## src/rtl/glb_port_arbiter.sv

```systemverilog
// Two-requester GLB arbiter: fixed priority to the controller, starvation counter for the loader,
// with a tag pipeline that steers read data back to whichever side issued the read.
module glb_port_arbiter #(
  parameter int unsigned DATA_SIZE    = 32,
  parameter int unsigned READ_LAT     = 1,
  parameter int unsigned STARVE_LIMIT = 4
) (
  input  logic                 clk,
  input  logic                 rst,
  input  logic [3:0]           c_re,
  input  logic [31:0]          c_r_addr,
  output logic                 c_r_gnt,
  output logic                 c_r_valid,
  output logic [DATA_SIZE-1:0] c_r_data,
  input  logic [3:0]           c_we,
  input  logic [31:0]          c_w_addr,
  input  logic [DATA_SIZE-1:0] c_w_data,
  output logic                 c_w_gnt,
  input  logic [3:0]           d_re,
  input  logic [31:0]          d_r_addr,
  output logic                 d_r_gnt,
  output logic                 d_r_valid,
  output logic [DATA_SIZE-1:0] d_r_data,
  input  logic [3:0]           d_we,
  input  logic [31:0]          d_w_addr,
  input  logic [DATA_SIZE-1:0] d_w_data,
  output logic                 d_w_gnt,
  output logic [3:0]           glb_re,
  output logic [31:0]          glb_r_addr,
  input  logic [DATA_SIZE-1:0] glb_r_data,
  output logic [3:0]           glb_we,
  output logic [31:0]          glb_w_addr,
  output logic [DATA_SIZE-1:0] glb_w_data
);

  localparam int unsigned CNT_W = $clog2(STARVE_LIMIT + 1);
  localparam logic [CNT_W-1:0] LIMIT = CNT_W'(STARVE_LIMIT);

  logic             run;
  logic [CNT_W-1:0] r_cnt, w_cnt;
  logic             c_r_req, d_r_req, c_w_req, d_w_req;
  logic             c_r_win, d_r_win, c_w_win, d_w_win;
  logic             d_r_deny, d_w_deny;
  logic             tag_vld [READ_LAT];
  logic             tag_own [READ_LAT];
  logic             tail_vld, tail_own;

  // Grants stay off until the first clock edge after reset is released.
  always_ff @(posedge clk or negedge rst) begin
    if (!rst) run <= 1'b0;
    else      run <= 1'b1;
  end

  always_comb begin
    c_r_req  = |c_re;
    d_r_req  = |d_re;
    c_w_req  = |c_we;
    d_w_req  = |d_we;
    d_r_win  = run & d_r_req & (~c_r_req | (r_cnt == LIMIT));
    c_r_win  = run & c_r_req & ~d_r_win;
    d_w_win  = run & d_w_req & (~c_w_req | (w_cnt == LIMIT));
    c_w_win  = run & c_w_req & ~d_w_win;
    d_r_deny = run & d_r_req & ~d_r_win;
    d_w_deny = run & d_w_req & ~d_w_win;
  end

  // Winner's request is muxed straight onto the GLB; enables carry only the winner's mask.
  always_comb begin
    c_r_gnt    = c_r_win;
    d_r_gnt    = d_r_win;
    c_w_gnt    = c_w_win;
    d_w_gnt    = d_w_win;
    glb_re     = c_r_win ? c_re : (d_r_win ? d_re : 4'h0);
    glb_r_addr = d_r_win ? d_r_addr : c_r_addr;
    glb_we     = c_w_win ? c_we : (d_w_win ? d_we : 4'h0);
    glb_w_addr = d_w_win ? d_w_addr : c_w_addr;
    glb_w_data = d_w_win ? d_w_data : c_w_data;
  end

  // Loader starvation counters: count consecutive denials, clear on grant or on dropping the request.
  always_ff @(posedge clk or negedge rst) begin
    if (!rst) begin
      r_cnt <= '0;
      w_cnt <= '0;
    end else begin
      if (d_r_deny) r_cnt <= (r_cnt == LIMIT) ? r_cnt : r_cnt + CNT_W'(1);
      else          r_cnt <= '0;
      if (d_w_deny) w_cnt <= (w_cnt == LIMIT) ? w_cnt : w_cnt + CNT_W'(1);
      else          w_cnt <= '0;
    end
  end

  // Tag shift register mirrors the GLB read latency; owner 1 = loader.
  always_ff @(posedge clk or negedge rst) begin
    if (!rst) begin
      for (int unsigned i = 0; i < READ_LAT; i++) begin
        tag_vld[i] <= 1'b0;
        tag_own[i] <= 1'b0;
      end
    end else begin
      tag_vld[0] <= c_r_win | d_r_win;
      tag_own[0] <= d_r_win;
      for (int unsigned i = 1; i < READ_LAT; i++) begin
        tag_vld[i] <= tag_vld[i-1];
        tag_own[i] <= tag_own[i-1];
      end
    end
  end

  always_comb begin
    tail_vld  = tag_vld[READ_LAT-1];
    tail_own  = tag_own[READ_LAT-1];
    c_r_valid = tail_vld & ~tail_own;
    d_r_valid = tail_vld & tail_own;
    c_r_data  = c_r_valid ? glb_r_data : '0;
    d_r_data  = d_r_valid ? glb_r_data : '0;
  end

endmodule

```

## config.mk

```make
export PLATFORM = asap7
export DESIGN_NAME = glb_port_arbiter
export DESIGN_NICKNAME = d
export VERILOG_FILES = /design/src/rtl/glb_port_arbiter.sv
export SDC_FILE = /design/constraint.sdc
export NUM_CORES = 1
export LEC_CHECK = 0
export BUFFER_PORTS_ARGS = -buffer_cell BUFx2_ASAP7_75t_R
export CAP_MARGIN = 20
export CORE_AREA = 1 1 13.3 13.5
export CORNER = WC
export DETAILED_ROUTE_END_ITERATION = 7
export DIE_AREA = 0 0 14.3 14.5
export MAX_ROUTING_LAYER = M5
export PLACE_DENSITY = 0.74
export SYNTH_ARGS = -nofsm -noshare
export SYNTH_HDL_FRONTEND = slang
export SYNTH_SLANG_ARGS = --single-unit
```

## constraint.sdc

```tcl
# times in ps, capacitances in fF
create_clock -name clk -period 410 [get_ports clk]
set_input_delay 0 -clock clk [delete_from_list [all_inputs] [get_ports clk]]
set_output_delay 0 -clock clk [all_outputs]
set_load 1 [all_outputs]
```

; Word level (Yosys, flattened, before mapping)
; Index checks and enable logic that the tools add are counted.
[totals]
ff_bits = 9
out_inout_bits = 174
[classes]
addsub = 2
eq_ne = 4
muxes = 13
bitwise_logic = 20
reduce_logical = 4
[ops]
columns = operator, count
row1 = 32-bit two-way mux, 5
row2 = 4-bit two-way mux, 4
row3 = 4-bit OR reduction, 4
row4 = 1-bit AND, 12
row5 = 3-bit two-way mux, 4
row6 = 3-bit by 1-bit adder with 3-bit output (second input constant), 2
row7 = 3-bit == test (second input constant), 2
row8 = 1-bit NOT, 5
row9 = 2-bit inequality test (second input constant), 2
row10 = 1-bit bitwise OR, 3

; Logic depth before layout (Yosys ltp)
; Gate-level depths: netlist (run 1).
[logic_depth]
word_depth = 7
depth_mapped = 6
ltp_nobuf = 5

; Least setup slack after synthesis (run 1)
; No wires, ideal clock.
[synth_timing]
path_type = register to output
from = reg w_cnt[2]
to = out glb_w_data[22]
arrival_ps = 337.0
required_time_ps = 410.0
path_slack_ps = 73.0
path_stages_with_launch = 7
n_path_buf = 2
cell_sequence = DFFASRHQNx1 > INVx1 > AO32x1 > BUFx3 > BUFx2 > AND3x1 > AO21x1
[synth_between]
elab_chain_cells = 4
[synth_rtl]
columns = item, line
row1 = "start, declared", 40  ; logic [CNT_W-1:0] r_cnt, w_cnt;
row2 = "start signal, assigned", 88  ; if (d_w_deny) w_cnt <= (w_cnt == LIMIT) ? w_cnt : w_cnt + CNT_W'(1);
row3 = 3-bit == test, 61  ; d_w_win = run & d_w_req & (~c_w_req | (w_cnt == LIMIT));
row4 = 1-bit bitwise OR, 61
row5 = 1-bit AND, 61
row6 = 32-bit two-way mux, 77  ; glb_w_data = d_w_win ? d_w_data : c_w_data;
row7 = "end, declared", 33  ; output logic [DATA_SIZE-1:0] glb_w_data
; Every way passes these cells.

; Worst setup path in the final report (run 1)
[layout_timing]
from = reg w_cnt[2]
to = out glb_w_addr[19]
[layout_between]
elab_chain_cells = 4
[layout_rtl]
columns = item, line
row1 = 3-bit == test, 61
row2 = 1-bit bitwise OR, 61
row3 = 1-bit AND, 61
row4 = 32-bit two-way mux, 76  ; glb_w_addr = d_w_win ? d_w_addr : c_w_addr;
row5 = "end, declared", 32  ; output logic [31:0] glb_w_addr,
; Every way passes these cells.

==> results of run 1 <==
-- cell usage after synthesis --
| master | number | area share |
|---|---|---|
| AND2x2 | 35 | 0.088 |
| AND2x4 | 2 | 0.0084 |
| AND3x1 | 133 | 0.33 |
| AO21x1 | 97 | 0.24 |
| AO32x1 | 9 | 0.030 |
| BUFx2 | 39 | 0.081 |
| BUFx3 | 12 | 0.030 |
| BUFx6f | 1 | 0.0042 |
| DFFASRHQNx1 | 9 | 0.098 |
| INVx1 | 4 | 0.0050 |
| INVx2 | 1 | 0.0017 |
| INVx3 | 1 | 0.0021 |
| NAND2x1 | 4 | 0.010 |
| NAND2x2 | 2 | 0.0084 |
| NOR2x1 | 3 | 0.0075 |
| OA211x2 | 4 | 0.013 |
| OAI21x1 | 3 | 0.010 |
| OR3x1 | 1 | 0.0025 |
| OR4x1 | 3 | 0.0088 |
| TIEHIx1 | 1 | 0.0013 |
| XOR2x2 | 3 | 0.014 |
-- logic make-up (layout without fill, tap and decap cells) --
kind of cell,count (synthesis),count (layout),synth area share
flops,9,9,0.0977
compound gates,113,113,0.296
xor+xnor,3,3,0.0138
simple gates,183,184,0.466
buf+inv,58,460,0.124
other cells,1,10,0.00125
-- registers in the layout, summed over array words and instances (netlist names) --
name     flops
run          1
w_cnt        3
r_cnt        3
tag_vld      1
tag_own      1
-- report_power, final --
group	internal [W]	switching, W
registers	0.0000166	0.00000109
logic	0.0000789	0.0000520
clock network	0.0000121	0.00000676
-- worst register-to-register path, delay by kind of cell (launching register included) --
kind	cells	stage delay (ps)
buf+inv	2	86
flops	1	91
simple gates	1	37
compound gates	1	42
-- layout by cell type, fill, tap and decap left out, drive strengths merged --
master,count
BUF,454
AND3,133
AO21,97
AND2,37
TIEHI,10
DFFASRHQN,9
AO32,9
NAND2,7
INV,6
OA211,4
NOR2,3
OR4,3
XOR2,3
OAI21,3
OR3,1
-- what timing repair did --
action,in CTS,in global routing
setup buffers,5,5
hold buffers,6,0
cloned,1,0
pin swaps,2,15
endpoints found under the setup margin,100,102
hold endpoints to repair,10,0
gates resized for setup,26,40
-- path summary, 6_finish.rpt --
kind | to
worst max-delay path | glb_w_addr[19]
worst min-delay path | tag_vld$_DFF_PN0_
worst max register to register | tag_vld$_DFF_PN0_
worst min register to register | r_cnt[0]$_DFF_PN0_
max in group asynchronous | w_cnt[0]$_DFF_PN0_
min in group clk | w_cnt[1]$_DFF_PN0_
-- cell type report --
type                       count  area, um2
tap                           92       2.68
tie                           10      0.437
inverter                       6      0.321
sequential                     9       3.41
timing repair buffer         450       34.5
clock buffer                   4      0.379
multi-input combinational    300       27.2
fill                         824       83.3
-- through the flow --
stage	area, um2	setup WS, ps	instances	utilization
finish	68.9	-19.3	871	0.453
floorplan	35.3	73.0	376	-
CTS	67.9	-8.03	866	0.446
global placement	65.9	29.1	850	0.433
global route	68.9	-22.9	871	0.453
detailed placement	65.9	30.4	850	0.433
-- metal layers --
| metal | wire [um] | track usage | share of wire |
|---|---|---|---|
| M3 | 621 | 0.138 | 0.35 |
| M2 | 604 | 0.209 | 0.34 |
| M6 | 0 | - | 0 |
| M5 | 267 | 0.0808 | 0.15 |
| M7 | 0 | - | 0 |
| M4 | 261 | 0.0519 | 0.15 |
==> results.json, run 1 <==
{
  "reg2regPathDepth": 4,
  "syn-instance-count": 367,
  "syn-cell-area_um2": 34.9,
  "reg2reg_setup_slack_ps": 126,
  "cts_tree": "built",
  "status": "complete, but fails checks",
  "power_density_mw_per_mm2": 2440,
  "cp.buffers_inverters": 3,
  "route.detailed.drc": 0,
  "cts_buffer_depth": 2,
  "clkLatencyLatePin_ps": 66,
  "synth_seq_cells": 9,
  "antenna_left": 0,
  "ys_seq_area_frac": 0.0977,
  "irDropWorstVdd_uv": 613,
  "cts_buffers": 3,
  "timing.hold.ws_ps": 0.907,
  "grt_use_total": 0.124,
  "setup_slack_ps": -19.3,
  "end_kind": "output pin",
  "die_w_um": 14.3,
  "diodes": 0,
  "viasPerCell": 6.28,
  "drv_cap": 0,
  "hold_viol_final": 0,
  "die-area_um2": 207,
  "clock.fmax_mhz": 2330,
  "max_slew_margin": 0.474,
  "cpMaxStageDelayCell": "DFFASRHQNx1",
  "rows": 46,
  "crit_fanout": 64,
  "finClkSkew_ps": 1.39,
  "maxSlewViolCount": 0,
  "port_buffers": 415,
  "ys_warn_count": 1,
  "cts_max_level": 1,
  "grt_pass1_wl_um": 2590,
  "coreArea_um2": 152,
  "grt_max_degree": 65,
  "worstMarginPinSlew_ps": 168,
  "path_delay_family": "compound AO/OA/AOI/OAI gates",
  "violations": "negative setup slack",
  "num_vias": 5468,
  "min_period_ps": 429,
  "hp-class": "primary input to asynchronous set/reset pin",
  "slowest_delay_ps": 89,
  "dpl.hpwl_um": 1470,
  "die_y_um": 14.5,
  "path_class": "register to output pin",
  "setup_violations": 49,
  "drive_gt1_frac": 0.647,
  "rr_startpoint": "run$_DFF_PN0_",
  "total_power_w": 0.000168,
  "worstSetupPathDepth": 6,
  "cp-start-kind": "register",
  "globalRouteOverflowTotal": 0,
  "start_util": 0.229,
  "clk_pin_slew_worst_paths_ps": 21,
  "io_pins": 416,
  "avgSynthCellArea_um2": 0.0951,
  "fin_crit_sh": 1.05,
  "grt_pass1_vias": 5261,
  "required_ps": 410,
  "first_pass_iters": 4,
  "path_cells": "INVx1 > AO32x2 > BUFx16f > AND3x1 > AO21x1 > BUFx2",
  "ys_types": 21,
  "drtIter0Drc": 223,
  "fin_setup_tns_ps": -569,
  "root_buffer": "BUFx4",
  "drt-wirelength-per-cell_um": 2.01,
  "cts_sinks": 9,
  "syn2layout_area_growth_pct": 97.3,
  "num-nets-final": 1022,
  "routed_wl_um": 1750,
  "crit_start": "w_cnt[2]$_DFF_PN0_",
  "rsz0062_at_grt": "yes",
  "place_congestion": 0.629,
  "leakage_nw": 949,
  "cp.arrival_ps": 429
}
Note: power is estimated with default switching activity, not from simulation.
==> inputs of run 2 (changes only) <==
- CELL_PAD_IN_SITES_DETAIL_PLACEMENT: default -> 1
- CELL_PAD_IN_SITES_GLOBAL_PLACEMENT: default -> 2
- CORE_AREA: 1 1 13.3 13.5 -> default
- CORE_ASPECT_RATIO: default -> 0.9
- CORE_MARGIN: default -> 1
- CORE_UTILIZATION: default -> 14
- DIE_AREA: 0 0 14.3 14.5 -> default
- PLACE_DENSITY: 0.74 -> 0.95
- SKIP_CTS_REPAIR_TIMING: default -> 1
==> run 2 against run 1 <==
The flow still finishes with violations (negative setup slack). Routed wire length rose by 20%. Critical path depth did not move. Clock power rose by 5%. Count of clock-buffer cells in the layout did not move. Critical endpoint is now glb_w_addr[7].
==> results.json, run 2 (synthesis gave the netlist of run 1 again) <==
{
  "status": "complete, but fails checks",
  "violations": "negative setup slack",
  "first_pass_iters": 3,
  "fin_crit_sh": 1.05,
  "dp_cells": 868,
  "die_y_um": 17.0,
  "maxSlewViolCount": 0,
  "cpMaxStageDelayCell": "DFFASRHQNx1",
  "max_slew_margin": 0.460,
  "cts_tree": "built",
  "wl_m3_um": 807,
  "syn2layout_area_growth_pct": 100,
  "antenna_left": 0,
  "crit_fanout": 49,
  "slowest_delay_ps": 90,
  "num-nets-final": 1027,
  "instances_no_fill": 894,
  "irDropWorstVdd_uv": 574,
  "required_ps": 410,
  "path_delay_family": "compound AO/OA/AOI/OAI gates",
  "globalRouteOverflowTotal": 0,
  "die-area_um2": 317,
  "place_ws_ps": 31.1,
  "drtIter0Drc": 165,
  "routed_wl_um": 2110,
  "grt_pass1_vias": 5498,
  "hold_viol_final": 0,
  "hp-class": "primary input to asynchronous set/reset pin",
  "drt-wirelength-per-cell_um": 2.36,
  "root_buffer": "BUFx4",
  "clock.fmax_mhz": 2320,
  "start_util": 0.142,
  "clkLatencyLatePin_ps": 67,
  "cts_max_level": 1,
  "reg_top3": "r_cnt (3), w_cnt (3)",
  "p_clk_frac": 0.115,
  "cts_buffer_depth": 2,
  "wl_m4_um": 287,
  "cp.arrival_ps": 431,
  "rows": 55,
  "final_cell_mix": "402 x BUFx2, 133 x AND3x1, 97 x AO21x1, 43 x BUFx3, 35 x AND2x2",
  "drt-m2-wl_um": 723,
  "sw_frac_of_total": 0.365,
  "timing.hold.ws_ps": 21.5,
  "grt_max_degree": 50,
  "end_kind": "output pin",
  "final_common_cell": "BUFx2",
  "clk_pin_slew_worst_paths_ps": 23,
  "finClkSkew_ps": 1.02,
  "io_pins": 416,
  "dpl.hpwl_um": 1820,
  "viasPerCell": 6.33,
  "drive_gt1_frac": 0.652,
  "p_sw_w": 0.0000630,
  "port_buffers": 415,
  "path_class": "register to output pin",
  "route.detailed.drc": 0,
  "diodes": 0,
  "num_vias": 5659,
  "setup_violations": 57,
  "total_power_w": 0.000173,
  "die_w_um": 18.6,
  "cp.buffers_inverters": 3,
  "coreArea_um2": 246,
  "drv_cap": 0,
  "fin_setup_tns_ps": -677,
  "leakage_nw": 962,
  "p_comb_frac": 0.782,
  "seqPwrFrac": 0.103,
  "grt_use_total": 0.0950,
  "grt_pass1_wl_um": 2940,
  "cp-start-kind": "register",
  "p_int_w": 0.000109,
  "cts_buffers": 3,
  "min_period_ps": 431,
  "rsz0062_at_grt": "yes",
  "path_cells": "INVx1 > AO32x2 > BUFx16f > AND3x1 > AO21x1 > BUFx3",
  "setup_slack_ps": -21.1,
  "place_congestion": 0.687,
  "worstMarginPinSlew_ps": 173,
  "power_density_mw_per_mm2": 2470,
  "cts_sinks": 9
}
-- run 2: worst paths after layout --
check	from	endpoint	slack, ps	cells after the start
min in group clk	c_we[3]	w_cnt[1]$_DFF_PN0_	24	5
worst max register to register	run$_DFF_PN0_	w_cnt[0]$_DFF_PN0_	89	5
worst min-delay path	rst	tag_own$_DFF_PN0_	21	5
worst max-delay path	w_cnt[2]$_DFF_PN0_	glb_w_addr[7]	-21	6
worst min register to register	run$_DFF_PN0_	tag_vld$_DFF_PN0_	144	3
max in group asynchronous	rst	w_cnt[1]$_DFF_PN0_	365	5
-- run 2: layout make-up --
type | instances | area, um2
Multi-Input combinational cell | 299 | 27.2
Tie cell | 10 | 0.437
Sequential cell | 9 | 3.41
Tap cell | 110 | 3.21
Timing Repair Buffer | 456 | 35.0
Clock buffer | 4 | 0.379
Inverter | 6 | 0.335
Fill cell | 1595 | 176
-- run 2: layer usage --
layer / vias to the layer above / part of all wire / global-route usage
M7: - / 0 / -
M4: 272 / 0.14 / 0.0423
M2: 2703 / 0.34 / 0.148
M1: 2140 / - / -
M5: 0 / 0.14 / 0.0543
M6: 0 / 0 / -
M3: 544 / 0.38 / 0.120
-- run 2: through the flow --
stage,utilization,instance area (um2)
final,0.284,70.0
after CTS,0.272,66.9
after global routing,0.284,70.0
after global placement,0.270,66.5
after floorplan,-,35.3
after detailed placement,0.270,66.5
-- run 2: worst reg2reg max path, stage by stage, from the launching register on --
cell         delay, ps
DFFASRHQNx1         92
INVx2               33
AND2x4              39
BUFx3               50
AND2x2              42
OA211x2             39
-- run 2: power groups by stage --
stage | logic (W) | clock network, W | registers [W]
floorplan | 0.0000598 | 0 | 0.0000191
global placement | 0.000126 | 0 | 0.0000184
detailed placement | 0.000126 | 0 | 0.0000184
CTS | 0.000127 | 0.0000204 | 0.0000181
global route | 0.000141 | 0.0000211 | 0.0000179
finish | 0.000135 | 0.0000198 | 0.0000178
==> inputs of run 3 (changes only) <==
- RECOVER_POWER: default -> 25
==> run 3 against run 2 <==
The run still ends with negative setup slack unresolved. Sequential share of layout area about the same. Sequential cell count did not move. Worst hold slack is essentially flat. Largest power group unchanged. Routed wire length unchanged. Critical path depth unchanged. First-iteration DRC count is 5.5% lower. Sequential power barely moved. Non-clock buffer count did not move. Count of clock-buffer cells in the layout stayed put. Cell area down 0.10%. Die area unchanged. Combinational power about the same.
==> results.json, run 3 (synthesis gave the netlist of run 1 again) <==
{
  "status": "complete, but fails checks",
  "violations": "negative setup slack",
  "drt-wirelength-per-cell_um": 2.36,
  "grt_use_total": 0.0950,
  "final_area_um2": 69.9,
  "die_w_um": 18.6,
  "syn2layout_area_growth_pct": 100,
  "p_comb_frac": 0.782,
  "io_pins": 416,
  "cts_buffer_depth": 2,
  "setup_slack_ps": -20.6,
  "fin_crit_sh": 1.05,
  "routed_wl_um": 2110,
  "clkLatencyLatePin_ps": 67,
  "dp_cells": 868,
  "cp-start-kind": "register",
  "p_sw_w": 0.0000629,
  "clk_pin_slew_worst_paths_ps": 23,
  "path_class": "register to output pin",
  "multi_input_area_um2": 27.2,
  "rsz0062_at_grt": "yes",
  "diodes": 0,
  "finClkSkew_ps": 1.02,
  "place_congestion": 0.687,
  "grt_pass1_vias": 5498,
  "die-area_um2": 317,
  "drive_gt1_frac": 0.652,
  "coreArea_um2": 246,
  "final_cell_mix": "403 x BUFx2, 133 x AND3x1, 97 x AO21x1, 43 x BUFx3, 35 x AND2x2",
  "port_buffers": 415,
  "start_util": 0.142,
  "leakage_nw": 960,
  "rows": 55,
  "drtIter0Drc": 156,
  "fillers": 1596,
  "num_vias": 5647,
  "viasPerCell": 6.32,
  "die_y_um": 17.0,
  "placed_cell_area_um2": 66.5,
  "power_density_mw_per_mm2": 2470,
  "worstMarginPinSlew_ps": 173,
  "p_clk_frac": 0.115,
  "drv_cap": 0,
  "dpl.hpwl_um": 1820,
  "min_period_ps": 431,
  "route.detailed.drc": 0,
  "clock.fmax_mhz": 2320,
  "regArea_um2": 3.41,
  "final_common_cell": "BUFx2",
  "cts_buffers": 3,
  "first_pass_iters": 3,
  "end_kind": "output pin",
  "seqPwrFrac": 0.103,
  "cp.arrival_ps": 431,
  "num-nets-final": 1027,
  "total_power_w": 0.000172,
  "antenna_left": 0,
  "grt_pass1_wl_um": 2940,
  "cts_tree": "built",
  "hp-class": "primary input to asynchronous set/reset pin",
  "max_slew_margin": 0.460,
  "root_buffer": "BUFx4",
  "irDropWorstVdd_uv": 574,
  "setup_violations": 58,
  "maxSlewViolCount": 0,
  "sw_frac_of_total": 0.365,
  "place_ws_ps": 31.1,
  "required_ps": 410,
  "crit_fanout": 49,
  "hold_viol_final": 0,
  "cts_sinks": 9,
  "grt_max_degree": 50,
  "cts_max_level": 1,
  "instances_no_fill": 894,
  "reg_top3": "r_cnt (3), w_cnt (3)",
  "p_int_w": 0.000108,
  "globalRouteOverflowTotal": 0
}
[run 3: changes by cell type in the layout (fill, tap and decap cells not counted)]
cell    before  now
BUFx2      402  403
BUFx6f       7    6
[run 3: worst paths after layout]
path	cells after the start	slack (ps)	to	from
worst max-delay path	6	-21	glb_w_addr[7]	w_cnt[2]$_DFF_PN0_
worst min-delay path	5	21	tag_own$_DFF_PN0_	rst
worst max register to register	5	91	w_cnt[0]$_DFF_PN0_	run$_DFF_PN0_
worst min register to register	3	157	tag_vld$_DFF_PN0_	run$_DFF_PN0_
max in group asynchronous	5	365	w_cnt[1]$_DFF_PN0_	rst
min in group clk	5	24	w_cnt[1]$_DFF_PN0_	c_we[3]
[run 3: per-layer routing]
layer / vias to the layer above / wire length, um / GRT usage
M4: 272 / 286 / 0.0423
M2: 2690 / 724 / 0.148
M7: - / 0 / -
M3: 545 / 808 / 0.120
M5: 0 / 292 / 0.0543
M6: 0 / 0 / -
M1: 2140 / - / -
[run 3: power groups by stage]
stage	registers (W)	clock network [W]	logic, W
finish	0.0000178	0.0000198	0.000135
global route	0.0000179	0.0000211	0.000141
CTS	0.0000181	0.0000204	0.000127
detailed placement	0.0000184	0	0.000126
global placement	0.0000184	0	0.000126
floorplan	0.0000191	0	0.0000598
[run 3: area by class of cell]
| cell class | instances | area share |
|---|---|---|
| sequential | 9 | 0.0488 |
| multi-input combinational | 299 | 0.389 |
| inverter | 6 | 0.00480 |
| clock buffer | 4 | 0.00542 |
| timing repair buffer | 456 | 0.499 |
| tap | 110 | 0.0459 |
| tie | 10 | 0.00626 |
[run 3: stage by stage]
| step | util | setup TNS [ps] | hold slack [ps] |
|---|---|---|---|
| after floorplan | - | 0 | -28.2 |
| after global placement | 0.270 | 0 | 8.44 |
| after detailed placement | 0.270 | 0 | 8.43 |
| after CTS | 0.272 | -3387 | -70.2 |
| after global routing | 0.284 | -1398 | 22.6 |
| final | 0.284 | -648 | 21.5 |
[run 3: worst max-delay path, cell delays in order (launching register included)]
cell and delay, ps:
DFFASRHQNx1 90, INVx1 22, AO32x2 75, BUFx16f 45, AND3x1 43, AO21x1 33, BUFx3 29
